`config.mk`:
```
export PLATFORM = ihp-sg13g2
export DESIGN_NAME = vga_sync_decoder
export DESIGN_NICKNAME = d
export VERILOG_FILES = /design/src/rtl/vga_sync_decoder.sv
export SDC_FILE = /design/constraint.sdc
export NUM_CORES = 1
export LEC_CHECK = 0
export BUFFER_PORTS_ARGS = -buffer_cell sg13g2_buf_4
export CAP_MARGIN = 20
export CORE_MARGIN = 20
export CORE_UTILIZATION = 50
export DETAILED_ROUTE_END_ITERATION = 10
export GPL_TIMING_DRIVEN = 1
export PLACE_DENSITY = 0.72
export SYNTH_ARGS = -nofsm -noshare
export SYNTH_HDL_FRONTEND = slang
export SYNTH_SLANG_ARGS = --single-unit
```
`constraint.sdc`:
```
create_clock -name clk_25MHz -period 3.2 [get_ports clk_25MHz]
set_input_delay 0.64 -clock clk_25MHz [delete_from_list [all_inputs] [get_ports clk_25MHz]]
set_output_delay 0.64 -clock clk_25MHz [all_outputs]
set_load 0.005 [all_outputs]
```
`src/rtl/vga_sync_decoder.sv`:
```
// Receive-side VGA timing decoder: recovers pixel coordinates and lock status
// from asynchronous hsync/vsync, checking every line and frame length.
module vga_sync_decoder #(
  parameter int H_TOTAL = 800,
  parameter int H_SYNC  = 96,
  parameter int H_BP    = 48,
  parameter int H_ACT   = 640,
  parameter int V_TOTAL = 525,
  parameter int V_SYNC  = 2,
  parameter int V_BP    = 33,
  parameter int V_ACT   = 480
) (
  input  logic       clk_25MHz,
  input  logic       rst_n,
  input  logic       hsync_in,
  input  logic       vsync_in,
  output logic [9:0] pixel_x,
  output logic [9:0] pixel_y,
  output logic       video_active,
  output logic       frame_start,
  output logic       locked,
  output logic       sync_error
);

  localparam logic [9:0]  H_LAST   = 10'(H_TOTAL - 1);
  localparam logic [9:0]  H_START  = 10'(H_SYNC + H_BP);
  localparam logic [9:0]  H_END    = 10'(H_SYNC + H_BP + H_ACT - 1);
  localparam logic [9:0]  V_START  = 10'(V_SYNC + V_BP);
  localparam logic [9:0]  V_END    = 10'(V_SYNC + V_BP + V_ACT - 1);
  localparam logic [10:0] V_LINES  = 11'(V_TOTAL);
  localparam logic [9:0]  CNT_MAX  = 10'd1023;

  typedef enum logic [1:0] {SEARCH, ACQUIRE, LOCKED} state_t;

  logic       hsync_s1_q, hsync_s2_q, hsync_prev_q;
  logic       vsync_s1_q, vsync_s2_q, vsync_prev_q;
  logic [9:0] h_cnt_q, h_cnt_d;
  logic [9:0] line_cnt_q, line_cnt_d;
  state_t     state_q;
  logic [1:0] good_frames_q;
  logic       first_line_q;
  logic       locked_q, frame_start_q, sync_error_q;
  logic       video_active_q;
  logic [9:0] pixel_x_q, pixel_y_q;

  logic        h_fall, v_fall;
  logic        line_bad, frame_bad;
  logic [10:0] frame_lines;
  logic        in_area;

  // Sync inputs idle high, so the synchronizer resets to 1 to avoid a false edge.
  always_ff @(posedge clk_25MHz or negedge rst_n) begin
    if (!rst_n) begin
      hsync_s1_q   <= 1'b1;
      hsync_s2_q   <= 1'b1;
      hsync_prev_q <= 1'b1;
      vsync_s1_q   <= 1'b1;
      vsync_s2_q   <= 1'b1;
      vsync_prev_q <= 1'b1;
    end else begin
      hsync_s1_q   <= hsync_in;
      hsync_s2_q   <= hsync_s1_q;
      hsync_prev_q <= hsync_s2_q;
      vsync_s1_q   <= vsync_in;
      vsync_s2_q   <= vsync_s1_q;
      vsync_prev_q <= vsync_s2_q;
    end
  end

  assign h_fall = hsync_prev_q & ~hsync_s2_q;
  assign v_fall = vsync_prev_q & ~vsync_s2_q;

  // A coincident hsync fall still belongs to the frame that is ending.
  assign frame_lines = {1'b0, line_cnt_q} + {10'd0, h_fall};
  assign line_bad    = h_fall & ~first_line_q & (h_cnt_q != H_LAST);
  assign frame_bad   = v_fall & (frame_lines != V_LINES);

  always_comb begin
    h_cnt_d = h_cnt_q;
    if (h_fall) begin
      h_cnt_d = 10'd0;
    end else if (h_cnt_q != CNT_MAX) begin
      h_cnt_d = h_cnt_q + 10'd1;
    end
  end

  always_comb begin
    line_cnt_d = line_cnt_q;
    if (v_fall) begin
      line_cnt_d = 10'd0;
    end else if (h_fall && (line_cnt_q != CNT_MAX)) begin
      line_cnt_d = line_cnt_q + 10'd1;
    end
  end

  always_ff @(posedge clk_25MHz or negedge rst_n) begin
    if (!rst_n) begin
      h_cnt_q    <= 10'd0;
      line_cnt_q <= 10'd0;
    end else begin
      h_cnt_q    <= h_cnt_d;
      line_cnt_q <= line_cnt_d;
    end
  end

  // The first hsync fall after (re)entering SEARCH ends a line of unknown start.
  always_ff @(posedge clk_25MHz or negedge rst_n) begin
    if (!rst_n) begin
      state_q       <= SEARCH;
      good_frames_q <= 2'd0;
      first_line_q  <= 1'b1;
      locked_q      <= 1'b0;
      frame_start_q <= 1'b0;
      sync_error_q  <= 1'b0;
    end else begin
      frame_start_q <= 1'b0;
      sync_error_q  <= 1'b0;
      if (h_fall) begin
        first_line_q <= 1'b0;
      end
      case (state_q)
        SEARCH: begin
          if (v_fall) begin
            state_q       <= ACQUIRE;
            good_frames_q <= 2'd0;
          end
        end
        ACQUIRE: begin
          if (line_bad || frame_bad) begin
            state_q      <= SEARCH;
            sync_error_q <= 1'b1;
            first_line_q <= 1'b1;
          end else if (v_fall) begin
            frame_start_q <= 1'b1;
            good_frames_q <= good_frames_q + 2'd1;
            if (good_frames_q == 2'd1) begin
              state_q  <= LOCKED;
              locked_q <= 1'b1;
            end
          end
        end
        LOCKED: begin
          if (line_bad || frame_bad) begin
            state_q      <= SEARCH;
            sync_error_q <= 1'b1;
            first_line_q <= 1'b1;
            locked_q     <= 1'b0;
          end else if (v_fall) begin
            frame_start_q <= 1'b1;
          end
        end
        default: begin
          state_q  <= SEARCH;
          locked_q <= 1'b0;
        end
      endcase
    end
  end

  assign in_area = (h_cnt_q >= H_START) && (h_cnt_q <= H_END) &&
                   (line_cnt_q >= V_START) && (line_cnt_q <= V_END);

  always_ff @(posedge clk_25MHz or negedge rst_n) begin
    if (!rst_n) begin
      video_active_q <= 1'b0;
      pixel_x_q      <= 10'd0;
      pixel_y_q      <= 10'd0;
    end else if (locked_q && in_area) begin
      video_active_q <= 1'b1;
      pixel_x_q      <= h_cnt_q - H_START;
      pixel_y_q      <= line_cnt_q - V_START;
    end else begin
      video_active_q <= 1'b0;
      pixel_x_q      <= 10'd0;
      pixel_y_q      <= 10'd0;
    end
  end

  assign pixel_x      = pixel_x_q;
  assign pixel_y      = pixel_y_q;
  assign video_active = video_active_q;
  assign frame_start  = frame_start_q;
  assign locked       = locked_q;
  assign sync_error   = sync_error_q;

endmodule

```
==> metrics.cfg, run 1 <==
[status]
status = finished clean

[timing]
hold_viol_final = 0
finalSetupViolations = 0
post-route-period-util_pct = 44.98
skew_ns = 0.003950
min_period_ns = 1.439
rsz0062_at_grt = no
fmax_mhz = 694.7
slew_headroom_pct = 81.80
tns_ns = 0
worst_pin_slew_ns = 0.4564
drv_fanout = 0
whs_ns = 0.1997
slew_viol_final = 0

[setup_path]
setup.worst_path.end_class = register
r2r_slack_ns = 1.76
max_stage_delay_ns = 0.25
slowest_stage = dfrbpq_1
worstSetupPathType = register to register
cp.required_ns = 3.32
critPathLaunchType = register
crit_chain = nor4_2, nand4_1, a221oi_1, nand2_2, buf_1, inv_2, and2_1
arrival_ns = 1.56
critPathTopFamily = simple AND/OR/NAND/NOR gates
cp.buffers_inverters = 2
crit_fanout = 8

[layout]
drive_gt1_share_pct = 16.72
final_nets = 303
areaGrowthSynthToFinish_pct = 9.868
n_antenna_cell = 0
final_cell_area_um2 = 5131
fillers = 464
post-route-util_pct = 58.62

[clocking]
cts_hold_buf = 0
clk_path_buf_depth = 2
htree_levels = 3
clkTransAtPathRegs_ns = 0.05
cts_tree = done
post-cts-setup-buffers = 0
cts.sinks = 54
post_cts_resized = 0
numCtsBuffers = 9
cts_root_buf = buf_4
clk_latency_ns = 0.23

[global_route]
grt_util_all_layers_pct = 5.179
grt_max_degree = 9
grt_overflow_total = 0
grt_pass1_wl_um = 10790
grt_pass1_vias = 1867
antenna_found_initial = 0

[power]
leakage_nw = 253.6
irDropWorstVdd_mv = 2.087
power_mw = 1.300
power.density_nw_per_um2 = 253.4

[drt]
wl_um = 6493
first_pass_iters = 4
antenna_left = 0
drt_iter0_drc = 103
wl_per_cell_um = 21.72
via_per_inst = 6.087
vias = 1820
drc = 0

[die]
n_tap_cell = 0
row_count = 24
initial_core_util_pct = 53.36
ios = 28
fp.dieH_um = 136.6
die-area_um2 = 18670
core_um2 = 8753
die_w_um = 136.6

[yosys]
ys_warn_count = 1
synth_nets = 259
avgSynthCellArea_um2 = 18.31
synth_cell_types = 34
synthDominantCellAreaShare_pct = 56.64
synth.yosys.seq_area_share_pct = 56.64
synth_area_um2 = 4670
synth_area_leaders = dfrbpq_1 57%, a21oi_1 4.3%, xnor2_1 4.0%
synth-seq-cells = 54
synth.largest_area_cell = dfrbpq_1
synthCells = 255

[placement]
gp_congestion = 0.4789
io_buffers = 26
dp_hpwl_um = 4966
placed_area_um2 = 4990

[flow_run]
drv_cap = 0

[worst_hold_path]
hold_path.class = register to register

-- state kept, by name, indices dropped and copies added (netlist names) --
register and count:
sync_error 1, vsync_s1_q 1, state_q 2, hsync_s2_q 1, video_active 1, good_frames_q 2
frame_start 1, pixel_x 10, hsync_s1_q 1, vsync_s2_q 1, hsync_prev_q 1, first_line_q 1
vsync_prev_q 1, locked 1, h_cnt_q 10, pixel_y 9, line_cnt_q 10
-- final cells by class --
type	instances	area, um2	share of cell area, %
inverters	16	88.91	1.733
tie cells	1	7.258	0.1414
clock inverters	2	10.89	0.2122
flip-flops and latches	54	2645	51.56
clock buffers	9	130.6	2.546
multi-input cells	173	1740	33.91
repair buffers	44	508.0	9.901
-- cell families after synthesis --
kind of cell | count (synthesis) | share of synthesized area (%)
xor gates and xnor gates | 15 | 4.662
DFF | 54 | 56.64
and+or+nand+nor | 121 | 24.67
buffers and inverters | 27 | 5.944
AOI/OAI and AO/OA | 35 | 7.148
other | 1 | 0.1554
muxes | 2 | 0.7770
-- cell usage in the layout (no fill, tap or decap), types with 5 or more instances in the layout --
cell / n
a21oi_1: 22
and2_1: 6
buf_1: 18
buf_4: 35
dfrbpq_1: 54
inv_1: 17
nand2_1: 16
nand2b_1: 5
nand3_1: 13
nand4_1: 6
nor2_1: 21
nor2_2: 10
nor2b_1: 5
nor3_1: 13
nor4_1: 10
o21ai_1: 9
xnor2_1: 13
-- path summary, 6_finish.rpt --
check                              start  depth (start not counted)    endpoint
setup / recovery           line_cnt_q[7]                          7  pixel_x[1]
max in group asynchronous          rst_n                          4  pixel_y[6]
hold / removal                hsync_s1_q                          0  hsync_s2_q
setup reg to reg           line_cnt_q[7]                          7  pixel_x[1]
min in group asynchronous          rst_n                          1  h_cnt_q[5]
hold reg to reg               hsync_s1_q                          0  hsync_s2_q
-- layer usage --
layer   up-vias  wire (um)  global-route usage [%]
Metal5        -          0                       0
Metal1     1000          -                       -
Metal4        0         47                       0
Metal2      803       3523                   12.53
Metal3       17       2922                   8.623
-- synth_stat cells --
master and n:
a21o_1 3, dfrbpq_1 54, mux2_1 2, nand2b_1 5, nor4_2 2, a21oi_1 22, nor3_1 13, nand2_2 1
and4_1 2, a221oi_1 1, buf_8 3, nor2_1 21, nand3_1 13, and3_1 3, o21ai_1 9, xnor2_1 13
or3_1 1, tielo 1, or3_2 1, xor2_1 2, inv_1 15, nand4_1 6, nand2_1 16, nor2b_1 5
or4_1 1, buf_4 3, nand3b_1 3, buf_16 1, nor2_2 10, inv_2 1, or2_1 2, nor4_1 10
buf_1 4, and2_1 6
-- power by group --
group | total (mW) | switching (mW) | internal [mW]
clock network | 0.238 | 0.132 | 0.105
registers | 0.975 | 0.0226 | 0.952
logic | 0.0873 | 0.0536 | 0.0336
-- through the flow --
step	setup WS (ns)	cells
floorplan	1.973	255
global placement	1.718	288
detailed placement	1.690	288
CTS	1.768	299
global route	1.637	299
finish	1.761	299
Power figures use the tool's default switching activity.
==> inputs of run 2 (changes only) <==
- clock period: 3.2 -> 1.4 ns (I/O delays scaled with it)
==> run 2 against run 1 <==
  * Sequential share of layout area fell by 1.0 points
  * Critical path depth fell by 1
  * Worst hold slack lost 0.036 ns
==> metrics.cfg, run 2 (synthesis gave the netlist of run 1 again) <==
[setup_path]
arrival_ns = 1.39
r2r-start = line_cnt_q[5]
worst_r2r_endpoint = pixel_y[3]
cp.required_ns = 1.50
worstSetupPathType = register to register
r2r.worst_path.cells = 6
crit_path_start = line_cnt_q[5]
setup.worst_path.end_class = register
endpoint = pixel_y[3]
r2r_slack_ns = 0.12
critPathLaunchType = register
crit_fanout = 6

[global_route]
antenna_found_initial = 0
grt_max_degree = 9
grt_overflow_total = 0
grt_pass1_wl_um = 10480
grt_pass1_vias = 1795
grt_util_all_layers_pct = 5.084

[timing]
worst_pin_slew_ns = 0.2996
hold_viol_final = 0
post-route-period-util_pct = 91.65
finalSetupViolations = 0
drv_fanout = 0
slew_headroom_pct = 88.05
slew_viol_final = 0
fmax_mhz = 779.4
tns_ns = 0
min_period_ns = 1.283
skew_ns = 0.005303
setup_ws_ns = 0.1169

[die]
ios = 28
initial_core_util_pct = 53.36
row_count = 24
die-area_um2 = 18670
core_um2 = 8753
n_tap_cell = 0
die_w_um = 136.6
fp.dieH_um = 136.6

[drt]
wl_um = 6563
drc = 0
vias = 1819
antenna_left = 0
drt_iter0_drc = 92
via_per_inst = 5.849
wl_per_cell_um = 21.10
first_pass_iters = 4

[clocking]
clk_latency_ns = 0.23
cts_hold_buf = 0
htree_levels = 3
cts.sinks = 54
clkTransAtPathRegs_ns = 0.05
cts_tree = done
cts_root_buf = buf_4
numCtsBuffers = 9
clk_path_buf_depth = 2

[flow_run]
drv_cap = 0

[placement]
dp.cells = 299
io_buffers = 26
dp_hpwl_um = 4970
gp_congestion = 0.4754
place_ws_ns = 0.07988

[layout]
layout_common_cells = 54 x dfrbpq_1, 35 x buf_4, 28 x buf_1
layout_commonest_cell = dfrbpq_1
fin_cells = 311
n_antenna_cell = 0
areaGrowthSynthToFinish_pct = 12.12
post-route-util_pct = 59.83
drive_gt1_share_pct = 16.72
final_nets = 315

[power]
power.density_nw_per_um2 = 568.3
power_mw = 2.976
leakage_nw = 244.9
irDropWorstVdd_mv = 3.449

[worst_hold_path]
hold_path.class = primary input to register

[status]
status = finished clean

==> run 2: layer usage <==
layer | wire length, um | track usage, % | part of all wire [%]
Metal2 | 3433 | 12.73 | 52
Metal5 | 0 | 0 | 0
Metal4 | 213 | 0 | 3.2
Metal3 | 2916 | 8.135 | 44
==> run 2: cell type report <==
class | instances | area (um2)
inverter | 16 | 88.91
tie | 1 | 7.258
sequential | 54 | 2645
multi-input combinational | 173 | 1740
fill | 467 | 3516
clock inverter | 2 | 10.89
clock buffer | 9 | 130.6
timing repair buffer | 56 | 613.3
==> run 2: power by group <==
group	total [mW]	internal, mW	switching [mW]
clock network	0.541	0.241	0.300
registers	2.22	2.18	0.0472
logic	0.210	0.0823	0.128
==> run 2: how the worst min path moves through the flow <==
stage / slack, ns / from / cells past startpoint / end
after floorplan: 0.18 / hsync_s1_q / 0 / hsync_s2_q
after global placement: 0.18 / hsync_s1_q / 0 / hsync_s2_q
after detailed placement: 0.18 / vsync_s1_q / 0 / vsync_s2_q
after CTS: 0.15 / vsync_in / 2 / vsync_s1_q
after global routing: 0.14 / hsync_in / 2 / hsync_s1_q
final: 0.16 / vsync_in / 2 / vsync_s1_q
==> run 2: repair_timing <==
item | CTS | global route
setup endpoints to repair | 0 | 9
gates resized for setup | 0 | 1
setup buffers | 0 | 1
==> run 2: critical path, stage by stage (launching register included) <==
cell and delay, ns:
dfrbpq_1 0.19, nor4_2 0.20, nand4_1 0.18, a221oi_1 0.23
nand2_2 0.14, buf_2 0.14, a21oi_1 0.07
==> run 2: through the flow <==
| step | hold slack, ns | instance area, um2 |
|---|---|---|
| final | 0.1639 | 5236 |
| after global routing | 0.1395 | 5236 |
| after CTS | 0.1503 | 5227 |
| after detailed placement | 0.1842 | 5086 |
| after global placement | 0.1836 | 5086 |
| after floorplan | 0.1836 | 4670 |
==> inputs of run 3 (changes only) <==
- GPL_TIMING_DRIVEN: 1 -> not set
- PLACE_DENSITY: 0.72 -> 0.79
==> run 3 against run 2 <==
  * Fmax fell by 4.7%
  * First-iteration DRC count rose by 37%
  * Total power barely moved
  * Count of clock-buffer cells in the layout did not move
  * Critical path depth did not move
  * Setup slack got worse by 0.063 ns
  * Critical path type unchanged
==> metrics.cfg, run 3 (synthesis gave the netlist of run 1 again) <==
[status]
status = finished clean

[layout]
drive_gt1_share_pct = 17.83
layout_commonest_cell = dfrbpq_1
final_nets = 318
areaGrowthSynthToFinish_pct = 12.55
final_cell_area_um2 = 5256
layout_common_cells = 54 x dfrbpq_1, 36 x buf_4, 27 x buf_1
n_antenna_cell = 0

[clocking]
cts_tree = done
post-cts-setup-buffers = 0
clk_latency_ns = 0.23
post_cts_resized = 0
clk_path_buf_depth = 2
cts_hold_buf = 0
clkTransAtPathRegs_ns = 0.05
htree_levels = 3
numCtsBuffers = 9
cts_root_buf = buf_4
cts.sinks = 54

[drt]
drc = 0
antenna_left = 0
wl_metal3_um = 3016
wl_per_cell_um = 22.04
first_pass_iters = 4
dr.max_layer_used = Metal4
wl_um = 6922
vias = 1876
wl_metal4_um = 206
drt_iter0_drc = 126
via_per_inst = 5.975
wl_metal2_um = 3699

[global_route]
grt_overflow_total = 0
grt_max_degree = 9
grt_pass1_wl_um = 10800
antenna_found_initial = 0
grt_util_all_layers_pct = 5.318
grt_pass1_vias = 1850

[setup_path]
critPathTopFamily = simple AND/OR/NAND/NOR gates
setup.worst_path.end_class = register
crit_cells = 6
endpoint = pixel_y[4]
max_stage_delay_ns = 0.25
critPathLaunchType = register
slowest_stage = a221oi_1
r2r.worst_path.cells = 6
worst_r2r_endpoint = pixel_y[4]
crit_path_start = line_cnt_q[6]
r2r-start = line_cnt_q[6]
worstSetupPathType = register to register
arrival_ns = 1.45
crit_chain = nor4_2, nand4_1, a221oi_1, nand2_2, buf_4, a21oi_1
r2r_slack_ns = 0.05
cp.required_ns = 1.51
crit_fanout = 8
cp.buffers_inverters = 1

[placement]
placed_area_um2 = 5079
place_ws_ns = 0.1033
io_buffers = 26
dp_hpwl_um = 5235
gp_congestion = 0.4727

[timing]
slew_headroom_pct = 86.62
setup_ws_ns = 0.05427
skew_ns = 0.005459
slew_viol_final = 0
hold_viol_final = 0
drv_fanout = 0
fmax_mhz = 743.1
finalSetupViolations = 0
worst_pin_slew_ns = 0.3356
min_period_ns = 1.346
post-route-period-util_pct = 96.12

[power]
leakage_nw = 246.7
power.density_nw_per_um2 = 565.7
irDropWorstVdd_mv = 3.801

[die]
n_tap_cell = 0
row_count = 24
initial_core_util_pct = 53.36
fp.dieH_um = 136.6
ios = 28
core_um2 = 8753
die-area_um2 = 18670
die_w_um = 136.6

[worst_hold_path]
hold_path.class = primary input to register
holdPathStages = 2

[flow_run]
drv_cap = 0

-- run 3: cell types whose count changed in the layout (fill, tap and decap cells not counted) --
cell	before	now
buf_2	1	5
buf_1	28	27
buf_4	35	36
buf_8	1	0
-- run 3: per-stage QoR --
stage | total power [mW] | setup TNS [ns] | cells | hold slack, ns | utilization (%)
after global routing | 3.075 | -0.4817 | 314 | 0.1334 | 60.05
after detailed placement | 2.466 | 0 | 298 | 0.1842 | 58.02
after CTS | 2.996 | 0 | 309 | 0.1495 | 59.64
after floorplan | 2.392 | 0 | 255 | 0.1836 | -
after global placement | 2.455 | 0 | 297 | 0.1839 | 57.94
final | 2.974 | 0 | 314 | 0.1637 | 60.05
-- run 3: worst min-delay path by stage --
| stage | slack, ns | start | to |
|---|---|---|---|
| after floorplan | 0.18 | hsync_s1_q | hsync_s2_q |
| after global placement | 0.18 | hsync_s1_q | hsync_s2_q |
| after detailed placement | 0.18 | hsync_s1_q | hsync_s2_q |
| after CTS | 0.15 | hsync_in | hsync_s1_q |
| after global routing | 0.13 | hsync_in | hsync_s1_q |
| final | 0.16 | hsync_in | hsync_s1_q |
-- run 3: metal layers --
metal,GRT usage [%],up-vias
Metal1,-,1029
Metal2,13.24,801
Metal3,8.330,46
Metal4,0.3068,0
Metal5,0,-
-- run 3: power by group --
part,internal [mW],switching [mW]
combinational,0.0812,0.129
clock,0.241,0.293
sequential,2.18,0.0510
total,2.50,0.474
-- run 3: cell type report --
cell class	count	area (um2)
Fill cell	461	3496
Sequential cell	54	2645
Multi-Input combinational cell	173	1740
Timing Repair Buffer	59	633.2
Clock buffer	9	130.6
Inverter	16	88.91
Clock inverter	2	10.89
Tie cell	1	7.258
